**config.mk**
```make
export PLATFORM = ihp-sg13g2
export DESIGN_NAME = uart_rx_fifo_flat
export DESIGN_NICKNAME = d
export VERILOG_FILES = /design/src/rtl/uart_rx_fifo_if.sv /design/src/rtl/uart_rx_fifo.sv /design/src/flat_wrapper.sv
export SDC_FILE = /design/constraint.sdc
export NUM_CORES = 1
export LEC_CHECK = 0
export ABC_AREA = 1
export BUFFER_PORTS_ARGS = -buffer_cell sg13g2_buf_2
export CAP_MARGIN = 0
export CELL_PAD_IN_SITES_DETAIL_PLACEMENT = 1
export CELL_PAD_IN_SITES_GLOBAL_PLACEMENT = 2
export CORE_MARGIN = 24
export CORE_UTILIZATION = 30
export CTS_CLUSTER_SIZE = 4
export DETAILED_ROUTE_END_ITERATION = 7
export PLACE_DENSITY = 0.74
export SLEW_MARGIN = 10
export SYNTH_ARGS = -nofsm -noshare
export SYNTH_HDL_FRONTEND = slang
export SYNTH_SLANG_ARGS = --single-unit
export TNS_END_PERCENT = 30
```
**constraint.sdc**
```tcl
create_clock -name clock -period 1.31 [get_ports clock]
set_clock_uncertainty 0.05 [all_clocks]
set_input_delay 0 -clock clock [delete_from_list [all_inputs] [get_ports clock]]
set_output_delay 0 -clock clock [all_outputs]
set_load 0.05 [all_outputs]
```
**src/rtl/uart_rx_fifo_if.sv**
```systemverilog
// Receiver-to-FIFO-to-consumer signal bundle. When UART_RX_FIFO_ALMOST_FULL_EN
// is defined, the bundle also carries almost_full.
interface uart_rx_fifo_if #(
  parameter int WIDTH = 8,
  parameter int DEPTH = 16
);
  localparam int CW = $clog2(DEPTH) + 1;

  logic [WIDTH-1:0] rx_data;
  logic             rx_ready;
  logic             rx_can_receive;
  logic [WIDTH-1:0] out_data;
  logic             out_valid;
  logic             out_ready;
  logic [CW-1:0]    count;
  logic             overflow;
`ifdef UART_RX_FIFO_ALMOST_FULL_EN
  logic             almost_full;

  modport slave  (input  rx_data, rx_ready, out_ready,
                  output rx_can_receive, out_data, out_valid, count, overflow, almost_full);
  modport master (output rx_data, rx_ready, out_ready,
                  input  rx_can_receive, out_data, out_valid, count, overflow, almost_full);
`else
  modport slave  (input  rx_data, rx_ready, out_ready,
                  output rx_can_receive, out_data, out_valid, count, overflow);
  modport master (output rx_data, rx_ready, out_ready,
                  input  rx_can_receive, out_data, out_valid, count, overflow);
`endif
endinterface

```
**src/rtl/uart_rx_fifo.sv**
```systemverilog
// FWFT receive buffer behind the UART receiver, with flow control back to it.
// UART_RX_FIFO_ALMOST_FULL_EN lowers rx_can_receive by a headroom margin and adds almost_full.
module uart_rx_fifo #(
  parameter int WIDTH                = 8,
  parameter int DEPTH                = 16,
  parameter int ALMOST_FULL_HEADROOM = 2
) (
  input  logic           clock,
  input  logic           resetn,
  uart_rx_fifo_if.slave  bus
);
  localparam int PW = $clog2(DEPTH);
  localparam int CW = PW + 1;
  localparam logic [CW-1:0] FULL_CNT = CW'(DEPTH);
`ifdef UART_RX_FIFO_ALMOST_FULL_EN
  localparam logic [CW-1:0] RECV_LIM = CW'(DEPTH - ALMOST_FULL_HEADROOM);
`else
  localparam logic [CW-1:0] RECV_LIM = FULL_CNT;
`endif

  logic [WIDTH-1:0] mem_q [DEPTH];
  logic [PW-1:0]    wr_ptr_q, wr_ptr_d, rd_ptr_q, rd_ptr_d;
  logic [CW-1:0]    count_q, count_d;
  logic             rx_ready_q, overflow_q, overflow_d;
  logic             push, pop, full, wr_en;

  // Edge-detect so a level that stays high still yields a single push.
  assign push  = bus.rx_ready & ~rx_ready_q;
  assign full  = (count_q == FULL_CNT);
  assign pop   = (count_q != '0) & bus.out_ready;
  assign wr_en = push & (~full | pop);

  always_comb begin
    wr_ptr_d   = wr_ptr_q;
    rd_ptr_d   = rd_ptr_q;
    count_d    = count_q;
    overflow_d = push & full & ~pop;
    if (wr_en) wr_ptr_d = wr_ptr_q + PW'(1);
    if (pop)   rd_ptr_d = rd_ptr_q + PW'(1);
    if (wr_en && !pop)      count_d = count_q + CW'(1);
    else if (pop && !wr_en) count_d = count_q - CW'(1);
  end

  always_ff @(posedge clock) begin
    if (!resetn) begin
      wr_ptr_q   <= '0;
      rd_ptr_q   <= '0;
      count_q    <= '0;
      rx_ready_q <= 1'b0;
      overflow_q <= 1'b0;
    end else begin
      wr_ptr_q   <= wr_ptr_d;
      rd_ptr_q   <= rd_ptr_d;
      count_q    <= count_d;
      rx_ready_q <= bus.rx_ready;
      overflow_q <= overflow_d;
    end
  end

  // Storage is deliberately left uncleared by reset.
  always_ff @(posedge clock) begin
    if (resetn && wr_en) mem_q[wr_ptr_q] <= bus.rx_data;
  end

  assign bus.out_data       = mem_q[rd_ptr_q];
  assign bus.out_valid      = (count_q != '0);
  assign bus.count          = count_q;
  assign bus.overflow       = overflow_q;
  assign bus.rx_can_receive = (count_q < RECV_LIM);
`ifdef UART_RX_FIFO_ALMOST_FULL_EN
  assign bus.almost_full    = ~bus.rx_can_receive;
`endif
endmodule

```
**src/flat_wrapper.sv**
```systemverilog
// flat-port wrapper written by rule: the top's interface ports become plain ports
module uart_rx_fifo_flat 
#(
  parameter int WIDTH                = 8,
  parameter int DEPTH                = 16,
  parameter int ALMOST_FULL_HEADROOM = 2
)
  (clock, resetn, bus_rx_data, bus_rx_ready, bus_out_ready, bus_rx_can_receive, bus_out_data, bus_out_valid, bus_count, bus_overflow);
  uart_rx_fifo_if #(.WIDTH(WIDTH), .DEPTH(DEPTH)) bus_i ();
  input  logic clock;
  input  logic resetn;
  input wire logic [$bits(bus_i.rx_data)-1:0] bus_rx_data;
  input wire logic [$bits(bus_i.rx_ready)-1:0] bus_rx_ready;
  input wire logic [$bits(bus_i.out_ready)-1:0] bus_out_ready;
  output wire logic [$bits(bus_i.rx_can_receive)-1:0] bus_rx_can_receive;
  output wire logic [$bits(bus_i.out_data)-1:0] bus_out_data;
  output wire logic [$bits(bus_i.out_valid)-1:0] bus_out_valid;
  output wire logic [$bits(bus_i.count)-1:0] bus_count;
  output wire logic [$bits(bus_i.overflow)-1:0] bus_overflow;
  assign bus_i.rx_data = bus_rx_data;
  assign bus_i.rx_ready = bus_rx_ready;
  assign bus_i.out_ready = bus_out_ready;
  assign bus_rx_can_receive = bus_i.rx_can_receive;
  assign bus_out_data = bus_i.out_data;
  assign bus_out_valid = bus_i.out_valid;
  assign bus_count = bus_i.count;
  assign bus_overflow = bus_i.overflow;
  uart_rx_fifo #(.WIDTH(WIDTH), .DEPTH(DEPTH), .ALMOST_FULL_HEADROOM(ALMOST_FULL_HEADROOM)) u_core (.clock(clock), .resetn(resetn), .bus(bus_i));
endmodule
```
==> results.ini, run 1 <==
[clocking]
cts_tree=built
ctsHtreeMaxLevel=5
clkSinkCount=147
cts_made_buffers=49
clk_latency_ns=0.37
path_clk_slew_ns=0.03
clock_path_buffers=3
clock-root-buffer=buf_8

[finish]
fin_util_pct=41.1
multi_input_comb_area_um2=4820
antennaDiodeCount=0
n_fill_cell=2975
final_cell_mix=190 x o21ai_1, 155 x nand2_1, 147 x tiehi
seqCellArea_um2=7210
final_layout_size_suffix_gt1_share_pct=20.5
fin_nets=1149
stdcell_count=1149
syn_to_final_growth_pct=34.8
final_common_cell=o21ai_1

[critical_path]
critPathArrivalTime_ns=1.50
critPathMaxStageDelay_ns=0.24
startpoint_type=register
path_cells=buf_8 > buf_8 > o21ai_1 > o21ai_1 > a22oi_1 > o21ai_1 > buf_4
cp_top_family=compound AO/OA/AOI/OAI gates
cp-end-kind=output pin
cp.required_ns=1.26
cp_slowest_cell=dfrbpq_2
critPathMostFrequentCell=o21ai_1
r2r_start=u_core.bus.count[4]
crit_type=reg2out
timing.reg2reg.worst_path_depth=14
rr_endpoint=u_core.bus.count[4]
r2r_slack_ns=0.01
critPathBufInv=3
path_max_fanout=7

[floorplanning]
core_area_um2=42200
initial_core_util_pct=30.5
num_io_pins=28
fp.dieW_um=255
rows=54
tapCellCount=0
dieArea_um2=65000
dieHeight_um=255

[routing]
ant_nets=0
drt-vias-per-instance=5.32
via_count=6114
dr.pass1.iters=4
route.metal3.wl_um=13100
drt_wl_total_um=28800
drt-metal2-wl_um=15500
metal4_wirelength_um=152
wl_per_cell_um=25.1
drt_iter0_drc=245
drc=0

[timing]
slew_violations=0
finalSetupViolCount=8
finalHoldViolations=0
period_needed_ns=1.55
slew_headroom_pct=87.7
clock.fmax_mhz=646
rsz0062_at_grt=true
worst_pin_slew_ns=0.308
fin_crit_sh_pct=118
drv_fanout=1
fin_ws_ns=-0.237

[run_status]
violations=fanout limit, setup timing
status=finished with violations

[worst_hold_path]
min_path_cells=4
hold_end=u_core.mem_q[12][5]
hold_path_class=in2reg
worstHoldStart=bus_rx_data[5]

[synthesis]
ys_seq_area_share_pct=56.0
postSynthAreaPerCell_um2=15.6
synth_cell_types=26
ys_ff_latch=147
ys_warn_count=1
syn-cell-area_um2=12900
synthCells=822

[flow_run]
max-cap-violations=0

[global_routing]
grt_start_max_net_pins=17
grt-ovfl-total=0
grt_pass1_vias=6739
grtUsageTotal_pct=6.01
grt_pass1_wl_um=44700
antenna_found_initial=0

[placement]
dpl.hpwl_um=21400
port_buffers=27
post-place-ws_ns=-0.0679
gp_congestion=0.473
placed_cells=1061

[power_and_ir_drop]
worst_ir_drop_vdd_uv=23300
fin_total_pwr_uw=14600
leakage_uw=1.56
power_density_nw_per_um2=840

-- Yosys cell counts, drive strengths merged --
cell type	number	share of area [%]
nor2b	6	0.51
nand2b	7	0.54
tiehi	1	0.056
and2	4	0.28
a21o	1	0.099
nand3	45	3.2
buf	54	3.9
nor2	30	1.9
nor4	2	0.34
nor3	5	0.41
o21ai	190	13
a22oi	4	0.34
a21oi	69	4.9
dfrbpq	147	56
nand2	178	11
inv	77	3.4
xnor2	2	0.23
-- per-layer routing --
layer	vias up	share of wire (%)	GRT usage, %
Metal1	3332	-	-
Metal2	2752	54	14.2
Metal3	30	46	10.2
Metal4	0	0.53	0
Metal5	-	0	0
-- registers in the layout (all words and copies together) (netlist names), named ones only --
name / count
u_core.bus.count: 5
u_core.bus.overflow: 1
u_core.mem_q: 128
u_core.rd_ptr_q: 4
u_core.rx_ready_q: 1
u_core.wr_ptr_q: 4
-- stage by stage --
stage	instance area [um^2]	hold slack [ns]	setup TNS [ns]
final	17300	0.127	-1.53
after global routing	17300	0.115	-4.91
after CTS	17100	0.101	-9.50
after detailed placement	14900	0.126	-0.275
after global placement	14900	0.125	-0.116
after floorplan	13900	0.0457	-2.89
-- worst max-delay path by stage --
stage,from,endpoint,depth (start not counted)
6_report,register,bus_out_data[5],7
5_1_grt,register,bus_out_data[5],8
4_1_cts,register,bus_out_data[2],9
3_5_place_dp,register,bus_out_data[4],8
3_3_place_gp,register,bus_out_data[2],8
2_1_floorplan,u_core.bus.count[0],u_core.bus.count[4],11
-- cell families after synthesis --
| group | share of synthesized area, % |
|---|---|
| xor+xnor | 0.226 |
| compound gates | 18.7 |
| buf+inv | 7.31 |
| simple gates | 17.7 |
| flops | 56.0 |
| other cells | 0.0564 |
-- area by class of cell --
| class | instances | area share, % |
|---|---|---|
| repair buffers | 172 | 12.7 |
| multi-input cells | 543 | 27.8 |
| inverters | 77 | 2.61 |
| clock inverters | 13 | 0.408 |
| tie cells | 147 | 6.15 |
| clock buffers | 50 | 8.72 |
| flip-flops and latches | 147 | 41.6 |
-- what timing repair did --
action | 4_1_cts | 5_1_grt
setup endpoints to repair | 12 | 128
pin swaps | 23 | 22
hold endpoints to repair | 70 | 2
hold buffers | 12 | 1
gates resized for setup | 53 | 43
setup buffers | 4 | 11
-- power by group --
group / total (uW) / switching (uW) / internal (uW)
combinational: 2480 / 1490 / 983
clock: 5280 / 1630 / 3660
sequential: 6800 / 170 / 6630
-- worst min-delay path: stages --
cell	delay [ns]
dlygate4sd3_1	0.36
buf_2	0.08
nand2_1	0.04
o21ai_1	0.04
Note: power is estimated with default switching activity, not from simulation.
==> run 2: changes to the inputs <==
==> constraint.sdc (replaced) <==
create_clock -name clock -period 1.38 [get_ports clock]
set_clock_uncertainty 0.05 [all_clocks]
set_input_delay 0 -clock clock [delete_from_list [all_inputs] [get_ports clock]]
set_output_delay 0 -clock clock [all_outputs]
set_load 0.05 [all_outputs]
==> run 2 against run 1 <==
  * The run still ends with fanout limit, setup timing unresolved
  * Power decreased by 5.5%
  * Non-clock buffer count decreased by 21
  * Die area unchanged
  * Combinational power decreased by 9.3%
  * Wire length decreased by 0.89%
  * Worst hold slack got worse by 0.0066 ns
  * Register-to-register slack about the same
  * Global-route usage decreased by 0.13 points
  * First-iteration DRC count decreased by 10%
  * Sequential cell count unchanged
  * Via count decreased by 1.6%
  * Largest cell class unchanged
==> results.ini, run 2 (synthesized netlist as in run 1, its figures left out) <==
[clocking]
clkSinkCount=147  ; unchanged
clk_latency_ns=0.37  ; about the same
clock-root-buffer=buf_8
ctsHtreeMaxLevel=5  ; unchanged
cts_made_buffers=49  ; unchanged
path_clk_slew_ns=0.02  ; about the same
cts_tree=built
clock_path_buffers=3  ; unchanged

[critical_path]
critPathMaxStageDelay_ns=0.24  ; about the same
path_max_fanout=8  ; +1
cp_top_family=compound AO/OA/AOI/OAI gates
crit_type=reg2out
cp-end-kind=output pin
path_cells=buf_8 > buf_4 > o21ai_1 > o21ai_1 > a22oi_1 > o21ai_1 > buf_4
startpoint_type=register
critPathBufInv=3  ; unchanged
critPathMostFrequentCell=o21ai_1
r2r_start=u_core.bus.count[1]
cp_slowest_cell=dfrbpq_2
critPathArrivalTime_ns=1.44  ; -0.06 ns
cp.required_ns=1.33  ; +0.07 ns

[floorplanning]
rows=54  ; unchanged
dieHeight_um=255  ; unchanged
num_io_pins=28  ; unchanged
tapCellCount=0  ; unchanged
dieArea_um2=65000  ; unchanged
core_area_um2=42200  ; unchanged
fp.dieW_um=255  ; unchanged
initial_core_util_pct=30.5  ; unchanged

[timing]
tns_ns=-0.840  ; +0.687 ns
finalSetupViolCount=8  ; unchanged
slew_headroom_pct=86.3  ; -1.4 points
clock.fmax_mhz=670
worst_pin_slew_ns=0.343  ; +0.0349 ns
fin_crit_sh_pct=108
slew_violations=0  ; unchanged
finalHoldViolations=0  ; unchanged
period_needed_ns=1.49
fin_ws_ns=-0.113  ; +0.125 ns
rsz0062_at_grt=true
drv_fanout=1  ; unchanged

[finish]
final_cell_mix=190 x o21ai_1, 155 x nand2_1, 147 x tiehi
n_fill_cell=2940  ; -1.2%
antennaDiodeCount=0  ; unchanged
multi_input_comb_area_um2=4800  ; -0.56%
final_layout_size_suffix_gt1_share_pct=19.4  ; -1.0 points
final_common_cell=o21ai_1
fin_util_pct=40.5  ; -0.57 points
seqCellArea_um2=7220  ; about the same
fin_nets=1128  ; -1.8%
largest_register_ffs=128  ; unchanged
top_register=u_core.mem_q
syn_to_final_growth_pct=32.9
stdcell_count=1128  ; -1.8%

[run_status]
status=finished with violations
violations=fanout limit, setup timing

[global_routing]
grt_pass1_vias=6526  ; -3.2%
grtUsageTotal_pct=5.88  ; -0.13 points
antenna_found_initial=0  ; unchanged
grt_start_max_net_pins=17  ; unchanged
grt-ovfl-total=0  ; unchanged
grt_pass1_wl_um=43900  ; -1.9%

[power_and_ir_drop]
worst_ir_drop_vdd_uv=10700  ; -54%
leakage_uw=1.58  ; +1.4%
power_density_nw_per_um2=805  ; -4.1%

[worst_hold_path]
worstHoldStart=bus_rx_ready
hold_path_class=in2reg

[placement]
gp_congestion=0.467  ; -1.3%
post-place-ws_ns=0.0269  ; +0.0947 ns
dpl.hpwl_um=21700  ; +1.5%
placed_cells=1049  ; -1.1%
port_buffers=27  ; unchanged

[routing]
wl_per_cell_um=25.3  ; +0.95%
dr.pass1.iters=4  ; unchanged
via_count=6016  ; -1.6%
drt-vias-per-instance=5.33  ; +0.23%
ant_nets=0  ; unchanged
drc=0  ; unchanged
drt_wl_total_um=28500  ; -0.89%
drt_iter0_drc=220  ; -10%

[flow_run]
max-cap-violations=0  ; unchanged

-- run 2: cell types whose count changed in the layout (fill, tap and decap cells not counted), sizes merged --
cell | previous run | this run
buf | 210 | 189
dlygate4sd2 | 0 | 1
dlygate4sd3 | 12 | 11
-- run 2: routing by layer --
layer	track usage, %	wire length, um
Metal5	0	0
Metal4	0	294
Metal3	9.67	12500
Metal2	14.3	15700
-- run 2: worst paths after layout --
path | cells after the start | endpoint | slack, ns
worst max register to register | 14 | u_core.bus.count[4] | 0.01
worst max-delay path | 7 | bus_out_data[2] | -0.11
worst min-delay path | 5 | u_core.wr_ptr_q[0] | 0.12
worst min register to register | 1 | u_core.rd_ptr_q[3] | 0.23
-- run 2: power breakdown --
part | internal (uW) | switching [uW]
Sequential | 6290 | 179
Combinational | 894 | 1350
Clock | 3470 | 1570
-- run 2: cell type report --
cell class / instances / area share, %
inverter: 77 / 2.62
sequential: 147 / 42.2
clock buffer: 50 / 8.84
clock inverter: 13 / 0.414
multi-input combinational: 543 / 28.1
tie: 147 / 6.24
timing repair buffer: 151 / 11.6
-- run 2: tightest hold or removal path, cell delays in order --
cell           delay (ns)
dlygate4sd2_1        0.23
nor2b_2              0.10
nor2b_2              0.09
inv_2                0.03
a21oi_1              0.05
-- run 2: metrics by stage --
stage	hold slack, ns	instance area (um^2)	total power [uW]
floorplan	0.0457	13900	7810
global placement	0.125	14800	8490
detailed placement	0.132	14800	8520
CTS	0.108	16800	13800
global route	0.111	17100	14300
finish	0.120	17100	13800
-- run 2: what timing repair did --
| action | in CTS | in global routing |
|---|---|---|
| hold buffers | 12 | 0 |
| endpoints found under the setup margin | 8 | 122 |
| pin swaps | 20 | 11 |
| gates resized for setup | 49 | 45 |
| endpoints found under the hold margin | 74 | 0 |
| setup buffers | 2 | 4 |
==> run 3: changes to the inputs <==
--- a/config.mk
+++ b/config.mk
@@ -12,6 +12,7 @@
 export CELL_PAD_IN_SITES_GLOBAL_PLACEMENT = 2
 export CORE_MARGIN = 24
 export CORE_UTILIZATION = 30
+export CTS_BUF_LIST = sg13g2_buf_4 sg13g2_buf_8 sg13g2_buf_16
 export CTS_CLUSTER_SIZE = 4
 export DETAILED_ROUTE_END_ITERATION = 7
 export PLACE_DENSITY = 0.74
==> run 3 against run 2 <==
  * The flow still finishes with violations (fanout limit, setup timing)
  * Global-route usage stayed put
  * Clock power is essentially flat
  * Sequential power barely moved
  * Register-to-register slack barely moved
  * Via count did not move
  * Design area about the same
  * Count of clock-buffer cells in the layout down 1
  * Core utilization is essentially flat
  * Critical endpoint unchanged
  * Largest power group unchanged
==> results.ini, run 3 (synthesized netlist as in run 1, its figures left out) <==
[run_status]
status=finished with violations
violations=fanout limit, setup timing

[worst_hold_path]
hold_end=u_core.wr_ptr_q[0]
min_path_cells=5  ; unchanged
worstHoldStart=bus_rx_ready
hold_path_class=in2reg

[finish]
final_cell_mix=190 x o21ai_1, 155 x nand2_1, 147 x tiehi
multi_input_comb_area_um2=4800  ; unchanged
top_register=u_core.mem_q
fin_nets=1128  ; unchanged
final_common_cell=o21ai_1
seqCellArea_um2=7220  ; unchanged
largest_register_ffs=128  ; unchanged
syn_to_final_growth_pct=32.9  ; about the same
final_layout_size_suffix_gt1_share_pct=19.4  ; unchanged
n_fill_cell=2940  ; unchanged
antennaDiodeCount=0  ; unchanged

[flow_run]
max-cap-violations=0  ; unchanged

[clocking]
clock_path_buffers=3  ; unchanged
ctsHtreeMaxLevel=5  ; unchanged
cts_made_buffers=49  ; unchanged
clk_latency_ns=0.37  ; about the same
cts_tree=built
clock-root-buffer=buf_8
path_clk_slew_ns=0.02  ; about the same
clkSinkCount=147  ; unchanged

[critical_path]
rr_endpoint=u_core.bus.count[4]
cp.required_ns=1.33  ; about the same
critPathMostFrequentCell=o21ai_1
cp_slowest_cell=dfrbpq_2
path_cells=buf_8 > buf_4 > o21ai_1 > o21ai_1 > a22oi_1 > o21ai_1 > buf_4
path_max_fanout=8  ; unchanged
critPathMaxStageDelay_ns=0.24  ; about the same
critPathArrivalTime_ns=1.44  ; about the same
startpoint_type=register
r2r_start=u_core.bus.count[1]
timing.reg2reg.worst_path_depth=14  ; unchanged
crit_type=reg2out
cp-end-kind=output pin
r2r_slack_ns=0.01  ; about the same

[floorplanning]
tapCellCount=0  ; unchanged
rows=54  ; unchanged
core_area_um2=42200  ; unchanged
dieHeight_um=255  ; unchanged
num_io_pins=28  ; unchanged
dieArea_um2=65000  ; unchanged
fp.dieW_um=255  ; unchanged
initial_core_util_pct=30.5  ; unchanged

[power_and_ir_drop]
power_switching_uw=3100  ; about the same
intPower_uw=10700  ; about the same
worst_ir_drop_vdd_uv=10700  ; unchanged
clkPwrFrac_pct=36.6  ; about the same
swShare_pct=22.5  ; about the same
fin_total_pwr_uw=13800  ; about the same
leakage_uw=1.58  ; about the same
comb_power_share_pct=16.3  ; about the same
power_density_nw_per_um2=805  ; about the same
seq_power_share_pct=47.1  ; about the same

[timing]
finalSetupViolCount=8  ; unchanged
drv_fanout=1  ; unchanged
clock.fmax_mhz=670  ; unchanged
slew_headroom_pct=86.3  ; unchanged
fin_ws_ns=-0.113  ; unchanged
finalHoldViolations=0  ; unchanged
period_needed_ns=1.49  ; unchanged
worst_pin_slew_ns=0.343  ; unchanged
slew_violations=0  ; unchanged
fin_crit_sh_pct=108  ; unchanged
rsz0062_at_grt=true
holdWs_ns=0.120  ; unchanged
tns_ns=-0.840  ; unchanged

[routing]
drc=0  ; unchanged
wl_per_cell_um=25.3  ; unchanged
drt-metal2-wl_um=15700  ; unchanged
via_count=6016  ; unchanged
route.metal3.wl_um=12500  ; unchanged
top_layer_used=Metal4
drt_iter0_drc=220  ; unchanged
drt_wl_total_um=28500  ; unchanged
dr.pass1.iters=4  ; unchanged
metal4_wirelength_um=294  ; unchanged
drt-vias-per-instance=5.33  ; unchanged
ant_nets=0  ; unchanged

[placement]
port_buffers=27  ; unchanged
dpl.hpwl_um=21700  ; unchanged
gp_congestion=0.467  ; unchanged

[global_routing]
grt-ovfl-total=0  ; unchanged
grtUsageTotal_pct=5.88  ; unchanged
grt_pass1_vias=6526  ; unchanged
grt_start_max_net_pins=17  ; unchanged
antenna_found_initial=0  ; unchanged
grt_pass1_wl_um=43900  ; unchanged

[run 3: cell types whose count changed in the layout (fill, tap and decap cells not counted)]
cell   delta
buf_1     -1
inv_1     +1
[run 3: cell type report]
cell class / count / area share [%]
Sequential cell: 147 / 42.2
Timing Repair Buffer: 151 / 11.6
Tie cell: 147 / 6.24
Clock buffer: 49 / 8.80
Multi-Input combinational cell: 543 / 28.1
Inverter: 77 / 2.62
Clock inverter: 14 / 0.446
[run 3: how the worst max path moves through the flow]
stage	slack, ns	startpoint	end
after floorplan	-0.21	u_core.bus.count[0]	u_core.bus.count[4]
after global placement	0.05	u_core.bus.count[3]	u_core.bus.count[4]
after detailed placement	0.03	u_core.bus.count[4]	u_core.bus.count[4]
after CTS	-0.17	register	bus_out_data[1]
after global routing	-0.26	register	bus_out_data[5]
final	-0.11	register	bus_out_data[2]
[run 3: power groups by stage]
stage	logic [uW]	registers (uW)	clock network, uW
4_1_cts	2240	6480	5100
6_report	2250	6470	5030
3_3_place_gp	1970	6520	0
5_1_grt	2490	6510	5300
2_1_floorplan	1260	6550	0
3_5_place_dp	1990	6520	0
[run 3: worst max-delay path, delay by kind of cell (launching register included)]
kind,cells,cell delay (ns)
compound gates,4,0.41
buf+inv,3,0.40
flops,1,0.24
[run 3: routing by layer]
metal   GRT usage, %  vias to the layer above
Metal5             0                        -
Metal4             0                        0
Metal3          9.67                       33
Metal2          14.3                     2707
Metal1             -                     3276
[run 3: metrics by stage]
step | setup slack [ns] | cell area (um^2) | cells | util [%]
2_1_floorplan | -0.214 | 13900 | 968 | -
3_3_place_gp | 0.0451 | 14800 | 1049 | 34.9
3_5_place_dp | 0.0269 | 14800 | 1049 | 34.9
4_1_cts | -0.174 | 16800 | 1126 | 39.8
5_1_grt | -0.264 | 17100 | 1128 | 40.5
6_report | -0.113 | 17100 | 1128 | 40.5
[run 3: timing repair]
item,CTS,global route
resized for setup,49,45
pin swaps,20,11
hold buffers,12,0
setup endpoints to repair,8,122
setup buffers,2,4
endpoints found under the hold margin,74,0
